`src/rtl/pattern_buffer_bank.sv`:
```
// pattern_buffer_bank: a bank of NUM_BUFS pattern buffers, each DEPTH x WIDTH.
// Buffers are loaded through a framed serial daisy chain (sin/sout/ssel/saddr).
// The pattern engine reads them through a registered port (bufselect/bufp -> pat_out).
// Optional feature macro: PATBUF_PARITY_EN adds a stored even-parity bit per word
// and a par_err output that is registered alongside pat_out.
//
// Serial frame protocol:
//   A frame opens on the first ssel=1 cycle after an ssel=0 cycle, and saddr is captured then.
//   Data arrives MSB-first, one bit per ssel=1 cycle, and every WIDTH bits form one word.
//   The frame closes on the first ssel=0 cycle.
//   load_done pulses on the cycle after a clean close.
//   load_err and load_ovf describe the last frame and hold until the next frame opens.
module pattern_buffer_bank #(
    parameter int NUM_BUFS = 8,
    parameter int DEPTH    = 27,
    parameter int WIDTH    = 8,
    parameter int BUF_AW   = 3,
    parameter int PTR_W    = 5
) (
    input  logic              sclk,
    input  logic              reset,
    input  logic              sin,
    input  logic              ssel,
    input  logic [BUF_AW-1:0] saddr,
    output logic              sout,
    input  logic [BUF_AW-1:0] bufselect,
    input  logic [PTR_W-1:0]  bufp,
    output logic [WIDTH-1:0]  pat_out,
`ifdef PATBUF_PARITY_EN
    output logic              par_err,
`endif
    output logic              load_done,
    output logic              load_err,
    output logic              load_ovf
);

    localparam int CNT_W = (WIDTH > 2) ? $clog2(WIDTH) : 1;
`ifdef PATBUF_PARITY_EN
    localparam int MEM_W = WIDTH + 1;
`else
    localparam int MEM_W = WIDTH;
`endif

    typedef enum logic [1:0] {
        ST_IDLE  = 2'd0,
        ST_SHIFT = 2'd1,
        ST_ABORT = 2'd2
    } state_t;

    state_t              state;
    logic                ssel_d;
    logic [WIDTH-1:0]    shreg;
    logic [CNT_W-1:0]    bitcnt;
    logic [PTR_W-1:0]    wptr;
    logic [BUF_AW-1:0]   tgt;
    logic                wrote;

    logic [MEM_W-1:0]    mem [NUM_BUFS][DEPTH];

    logic                word_last;
    logic                wr_en;
    logic [WIDTH-1:0]    wr_word;
    logic [MEM_W-1:0]    rd_word;
    logic                rd_valid;
    logic                ptr_last;

    // The word completes on the cycle its final bit arrives, so that bit comes straight from sin.
    assign word_last = (bitcnt == CNT_W'(WIDTH - 1));
    assign wr_en     = (state == ST_SHIFT) && ssel && word_last;
    assign wr_word   = {shreg[WIDTH-2:0], sin};
    assign ptr_last  = (wptr == PTR_W'(DEPTH - 1));
    assign rd_word   = mem[bufselect][bufp];
    assign rd_valid  = (32'(bufselect) < NUM_BUFS) && (32'(bufp) < DEPTH);

    // Frame control, serial shifter, write pointer and load status flags.
    always_ff @(posedge sclk) begin
        if (reset) begin
            state     <= ST_IDLE;
            ssel_d    <= 1'b1;
            shreg     <= '0;
            bitcnt    <= '0;
            wptr      <= '0;
            tgt       <= '0;
            wrote     <= 1'b0;
            sout      <= 1'b0;
            load_done <= 1'b0;
            load_err  <= 1'b0;
            load_ovf  <= 1'b0;
        end else begin
            ssel_d    <= ssel;
            load_done <= 1'b0;
            if (ssel) begin
                shreg <= {shreg[WIDTH-2:0], sin};
                sout  <= shreg[WIDTH-1];
            end
            case (state)
                ST_IDLE: begin
                    // ssel held high straight out of reset is not a frame: ssel_d resets to 1.
                    if (ssel && !ssel_d) begin
                        tgt      <= saddr;
                        wptr     <= '0;
                        bitcnt   <= CNT_W'(1);
                        wrote    <= 1'b0;
                        load_ovf <= 1'b0;
                        if (32'(saddr) >= NUM_BUFS) begin
                            state    <= ST_ABORT;
                            load_err <= 1'b1;
                        end else begin
                            state    <= ST_SHIFT;
                            load_err <= 1'b0;
                        end
                    end
                end
                ST_SHIFT, ST_ABORT: begin
                    if (ssel) begin
                        if (word_last) begin
                            bitcnt <= '0;
                            wptr   <= ptr_last ? '0 : wptr + 1'b1;
                            if (ptr_last) load_ovf <= 1'b1;
                            if (state == ST_SHIFT) wrote <= 1'b1;
                        end else begin
                            bitcnt <= bitcnt + 1'b1;
                        end
                    end else begin
                        state <= ST_IDLE;
                        if (bitcnt != '0) begin
                            load_err <= 1'b1;
                        end else if (wrote && !load_err) begin
                            load_done <= 1'b1;
                        end
                    end
                end
                default: state <= ST_IDLE;
            endcase
        end
    end

    // Pattern memory write; its contents are deliberately left unreset.
    always_ff @(posedge sclk) begin
        if (wr_en) begin
`ifdef PATBUF_PARITY_EN
            mem[tgt][wptr] <= {^wr_word, wr_word};
`else
            mem[tgt][wptr] <= wr_word;
`endif
        end
    end

    // Registered read port; a same-cycle write to the same word returns the old data.
    always_ff @(posedge sclk) begin
        if (reset) begin
            pat_out <= '0;
`ifdef PATBUF_PARITY_EN
            par_err <= 1'b0;
`endif
        end else if (rd_valid) begin
            pat_out <= rd_word[WIDTH-1:0];
`ifdef PATBUF_PARITY_EN
            par_err <= rd_word[WIDTH] ^ (^rd_word[WIDTH-1:0]);
`endif
        end else begin
            pat_out <= '0;
`ifdef PATBUF_PARITY_EN
            par_err <= 1'b0;
`endif
        end
    end

endmodule

```
`config.mk`:
```
export PLATFORM = ihp-sg13g2
export DESIGN_NAME = pattern_buffer_bank
export DESIGN_NICKNAME = d
export VERILOG_FILES = /design/src/rtl/pattern_buffer_bank.sv
export SDC_FILE = /design/constraint.sdc
export NUM_CORES = 2
export LEC_CHECK = 0
export ABC_AREA = 1
export BUFFER_PORTS_ARGS = -buffer_cell sg13g2_buf_4
export CAP_MARGIN = 10
export CORE_AREA = 17 17 609 612
export CTS_CLUSTER_DIAMETER = 50
export DETAILED_ROUTE_END_ITERATION = 6
export DIE_AREA = 0 0 626 629
export PLACE_DENSITY = 0.75
export SLEW_MARGIN = 20
export SYNTH_ARGS = -nofsm -noshare
export SYNTH_HDL_FRONTEND = slang
export SYNTH_SLANG_ARGS = --single-unit
```
`constraint.sdc`:
```
create_clock -name sclk -period 2.1 [get_ports sclk]
set_input_delay 0 -clock sclk [delete_from_list [all_inputs] [get_ports sclk]]
set_output_delay 0 -clock sclk [all_outputs]
set_load 0.005 [all_outputs]
```
# --- After elaboration in Yosys (flattened, before gate mapping) ---
# Memory sizes are Yosys's and may differ from the RTL's.
# Cells that the tools add are included.
word_totals:
  regBits: 35
  ramBits: 1728
  out_inout_bits: 12
  n_memories: 1
mem_list:
  columns: ["memory", "words", "word_bits", "read_ports", "rd_ports_with_merged_regs", "write_ports", "line", "text"]
  rows:
  - ["mem", 8, 216, 1, 0, 1, "58", "logic [MEM_W-1:0] mem [NUM_BUFS][DEPTH];"]
classes:
  add_sub_neg: 2
  magnitude_cmp: 4
  eq_ne: 11
  muxes: 32
  n_bitwise: 4
  n_reduce_logical: 20
ops:
  columns: ["op", "n"]
  rows:
  - ["$mux 216", 1]
  - ["$bmux 8 s5", 1]
  - ["$demux 8 s5", 1]
  - ["$mux 8", 3]
  - ["$mux 5", 4]
  - ["$ne 2x2->1 const B", 7]
  - ["$ge 6x6->1 const B", 2]
  - ["$not 5->6", 2]
  - ["$mux 1", 11]
  - ["$pmux 5 s2", 1]
  - ["$reduce_and 5->1", 2]
  - ["$mux 3", 3]
  - ["$reduce_and 4->1", 2]
  - ["$lt 6x1->1 const B", 1]
  - ["$pmux 1 s2", 3]
  - ["$pmux 3 s2", 1]
  - ["$add 5x1->5 const B", 1]
  - ["$eq 5x5->1 const B", 1]
  - ["$logic_and 1x1->1", 5]
  - ["$lt 5x5->1 const B", 1]
  - ["$mux 2", 2]
  - ["$pmux 2 s2", 1]
  - ["$reduce_and 2->1", 2]
  - ["$reduce_or 2->1", 2]
  - ["11 further kinds", 13]

# --- Depth between registers and ports, before layout ---
logic_depth:
  ltp_word: 6
  ltp_mapped: 16
  depth_no_buf: 13

# --- Worst setup path before layout ---
# No wires, ideal clock.
synth_path:
  path_kind: "register -> register"
  start: "register bitcnt[0]"
  end: "memory mem[3][198] (netlist name)"
  setup_time_ns: 0.126
  arrival_ns: 1.126
  required_ns: 1.974
  slack_ns: 0.848
  path_stages_with_launch: 15
  n_path_buf: 4
  period_less_slack_ns: 1.252
  cell_sequence: "dfrbpq_1 -> nand2_2 -> inv_4 -> nand2_2 -> nor2_2 -> inv_4 -> nor3_2 -> buf_8 -> and2_2 -> buf_16 -> nand2_2 -> buf_8 -> buf_16 -> nand2_1 -> o21ai_1"
synth_via:
  elab_chain_cells: 4
synth_lines:
  columns: ["element", "line", "text"]
  rows:
  - ["from (decl)", "53", "logic [CNT_W-1:0] bitcnt;"]
  - ["from (signal assigned)", "122", "bitcnt <= bitcnt + 1'b1;"]
  - ["$eq 3x3->1", "68", "assign word_last = (bitcnt == CNT_W'(WIDTH - 1));"]
  - ["$logic_and 1x1->1", "69", "assign wr_en = (state == ST_SHIFT) && ssel && word_last;"]
  - ["$mux 1", "140", "if (wr_en) begin"]
  - ["$mux 216 (not written as such)", "144", "mem[tgt][wptr] <= wr_word;"]
  - ["to (decl)", "58", null]
# Every way passes these cells.

# --- Worst setup path after layout ---
layout_path:
  start: "register state[0]"
  end: "memory mem[6][165] (netlist name)"
layout_via:
  elab_chain_cells: 5
layout_lines:
  columns: ["element", "line", "text"]
  rows:
  - ["from (decl)", "50", "state_t state;"]
  - ["from (signal assigned)", "78", "state <= ST_IDLE;"]
  - ["from (signal assigned)", "106", "state <= ST_ABORT;"]
  - ["from (signal assigned)", "109", "state <= ST_SHIFT;"]
  - ["$eq 2x1->1", "69", null]
  - ["$logic_and 1x1->1 (2 in series)", "69", null]
  - ["$mux 1", "140", null]
  - ["$mux 216 (not written as such)", "144", null]
# Every way passes these cells.

==> run_results.csv <==
group,metric,value,unit
status,outcome,"finished with violations",
status,failed_checks,"max-fanout violations",
cells_and_area,fin_util,0.556,
floorplanning,nWellTaps,0,
worst_hold_path,min_to,"mem[0][144]",
logic_synthesis,ys_ff_latch,1762,
placed_design,port_buffers,26,
critical_path,cp_num_buf_inv,3,
critical_path,worstPathMaxFanout,8,
power_and_ir_drop,peakVddDrop,23.4,mV
placed_design,numPlacedInstances,12700,
cells_and_area,syn_to_final_growth,11.3,%
critical_path,r2r_end,"mem[6][165]",
logic_synthesis,synth_cell_types,32,
logic_synthesis,muxShareOfSynthArea,0,
grt,grt_max_degree,17,
detailed_routing,post_drt_wl_per_cell,27.8,um
cells_and_area,drive_above_1_share,0.0767,
timing,slew_viol_final,0,
placed_design,dp_slack,-0.161,ns
critical_path,worstSetupStartpointType,"register",
timing,worst_slack,0.241,ns
detailed_routing,metal3_length,162,mm
detailed_routing,detail_route.wirelength,368,mm
power_and_ir_drop,power.share.clock,0.429,
cells_and_area,nets,13100,
power_and_ir_drop,switching_share,0.167,
power_and_ir_drop,p_leak,10800,nW
clock_network,cts_root_buf,"buf_16",
floorplanning,dieArea,394000,um^2
floorplanning,start_util,0.500,
power_and_ir_drop,pwr-share-comb,0.045,
power_and_ir_drop,p_sw,14.5,mW
critical_path,cp.arrival,2.18,ns
cells_and_area,final_area,194000,um^2
critical_path,cpPeakStageDelay,0.30,ns
critical_path,slowest_stage,"and2_2",
detailed_routing,initialDrtViolationCount,5567,
critical_path,path_delay_family,"simple AND/OR/NAND/NOR gates",
timing,hold_violations,0,
grt,grt_pass1_wl,551,mm
logic_synthesis,synth-simple-area-share,0.249,
worst_hold_path,hold-path-cell-count,4,
logic_synthesis,syn_area,174000,um^2
floorplanning,design.portCount,27,
clock_network,cts.path.max_buffers,4,
job,drv_cap,0,
placed_design,dp_hpwl,278,mm
logic_synthesis,syn_avg_cell_area,16.5,um^2
timing,max_slew_margin,0.754,
grt,grt_usage,0.116,
detailed_routing,drt-metal2-wl,183,mm
timing,fmax,0.538,GHz
logic_synthesis,ys_seq_area_frac,0.495,
floorplanning,core,349000,um^2
logic_synthesis,synth_comb_area_leader,"simple AND/OR/NAND/NOR gates",
timing,worstMarginPinSlew,0.617,ns
detailed_routing,first_pass_iters,7,
logic_synthesis,synthCells,10600,
timing,fin_crit,1.86,ns
timing,setup_viol_count_final,0,
cells_and_area,n_antenna_cell,0,
critical_path,required,2.42,ns
timing,rsz0062_at_grt,"false",
detailed_routing,antenna_left,0,
critical_path,reg2reg_slack,0.24,ns
timing,fin_crit_sh,0.885,
clock_network,htreeDepth,6,
timing,setup_tns,0,ns
cells_and_area,final_cells,13200,
timing,whs,0.166,ns
power_and_ir_drop,power.density,446,nW/um^2
grt,first_global_vias,76400,
logic_synthesis,yosys.area_share.xor_xnor,0,
timing,skew,0.0163,ns
timing,drv_fanout,1,
floorplanning,die_w,626,um
clock_network,clock_sinks,1762,
critical_path,reg2reg_depth,9,
critical_path,cp-end-kind,"register",
detailed_routing,drcViolationCount,0,
clock_network,cts-resized-gates,0,
placed_design,gp_congestion,0.503,
worst_hold_path,min_from,"sin",
worst_hold_path,hold_path.class,"primary input to register",
power_and_ir_drop,total_power,86.6,mW
floorplanning,die_y,629,um
critical_path,rr_startpoint,"state[0]",
critical_path,crit_chain,"nand2_2 -> nor2_2 -> inv_4 -> nor3_2 -> buf_1 -> and2_2 -> nand2_2 -> buf_1 -> o21ai_1",
detailed_routing,metal4_length,22.8,mm
critical_path,critPathKind,"register to register",
clock_network,cts_tree,"built",
grt,grt_overflow,0,
logic_synthesis,synth_compound_area_frac,0.111,
grt,grt_antenna_before_repair,1,
logic_synthesis,synth_warnings,1,
clock_network,clk_pin_slew,0.02,ns
detailed_routing,vias_per_cell,5.95,
placed_design,placed_area,177000,um^2
floorplanning,num_rows,156,
detailed_routing,vias,78600,
clock_network,cts_buffers,338,
clock_network,clk_latency,0.46,ns
power_and_ir_drop,p_seq_frac,0.526,
power_and_ir_drop,p_int,72.1,mW
## logic make-up (layout without fill, tap and decap cells)
| logic type | count (synthesis) | after routing |
|---|---|---|
| AO/OA/AOI/OAI | 2122 | 2122 |
| buffers and inverters | 1479 | 2367 |
| other | 1 | 1762 |
| flip-flops | 1762 | 1762 |
| AND/OR/NAND/NOR | 5194 | 5194 |
## Yosys cell counts, drive strengths merged
cell,instances,area [um^2]
and2,28,299
a221oi,1,14.5
nand2,2610,19800
tiehi,1,7.26
nor2b,82,748
o21ai,1871,17000
nand4,1,10.9
nor3,62,628
nand2b,959,8700
inv,391,2180
nand3,1060,9620
a21oi,248,2260
a22oi,1,10.8
a21o,1,12.7
buf,1088,23100
and3,1,12.7
nor2,249,1820
dfrbpq,1762,86300
nand3b,142,1800
## timing repair
| action | in CTS | in global routing |
|---|---|---|
| setup buffers | 0 | 0 |
| hold endpoints to repair | 34 | 0 |
| hold buffers | 8 | 0 |
## cell usage in the layout (no fill, tap or decap), types with 53 or more instances in the layout
master and n:
nand2b_1 959, buf_2 175, buf_8 78, buf_4 69, tiehi 1762, nand2_2 240
nor2_1 246, o21ai_1 1871, a21oi_1 247, dfrbpq_1 1762, inv_1 413, nor3_1 53
nor2b_1 81, nand2_1 2370, nand3b_1 142, nand3_1 1060, buf_1 1212, buf_16 354
## worst max-delay path by stage
stage,start,end,slack (ns),depth (start not counted)
global route,bitcnt[0],mem[3][124],0.12,10
global placement,bufselect[2],pat_out[3],-0.16,16
floorplan,bitcnt[0],mem[3][198],0.85,14
CTS,bitcnt[0],mem[3][155],0.26,12
finish,state[0],mem[6][165],0.24,9
detailed placement,bufselect[2],pat_out[4],-0.16,17
## metal layers
| metal | track usage | part of all wire |
|---|---|---|
| Metal2 | 0.278 | 0.50 |
| Metal3 | 0.188 | 0.44 |
| Metal4 | 0.00643 | 0.062 |
| Metal5 | 0 | 0.00084 |
## power by group through the flow
stage	Sequential [mW]	Clock, mW	Combinational (mW)
after floorplan	45.9	0	2.71
after global routing	45.5	38.4	4.26
final	45.5	37.1	3.88
after CTS	45.5	37.1	3.76
after global placement	45.9	0	3.70
after detailed placement	45.9	0	3.72
## worst min-delay path, cell delays in order
cell     delay [ns]
buf_4          0.06
inv_1          0.21
buf_1          0.17
o21ai_1        0.10
## sequential cells by signal, indices dropped and copies added, names as in the netlist, 3 cells and up
signal   cells
wptr         5
pat_out      8
mem       1728
bitcnt       3
tgt          3
shreg        8
## final cells by class
| type | count | area (um^2) |
|---|---|---|
| Multi-Input combinational cell | 7316 | 62700 |
| Sequential cell | 1762 | 86300 |
| Inverter | 391 | 2180 |
| Tie cell | 1762 | 12800 |
| Clock inverter | 80 | 557 |
| Timing Repair Buffer | 1517 | 12800 |
| Fill cell | 18700 | 155000 |
| Clock buffer | 379 | 16600 |
No activity file was read; power rests on OpenSTA's default activity.
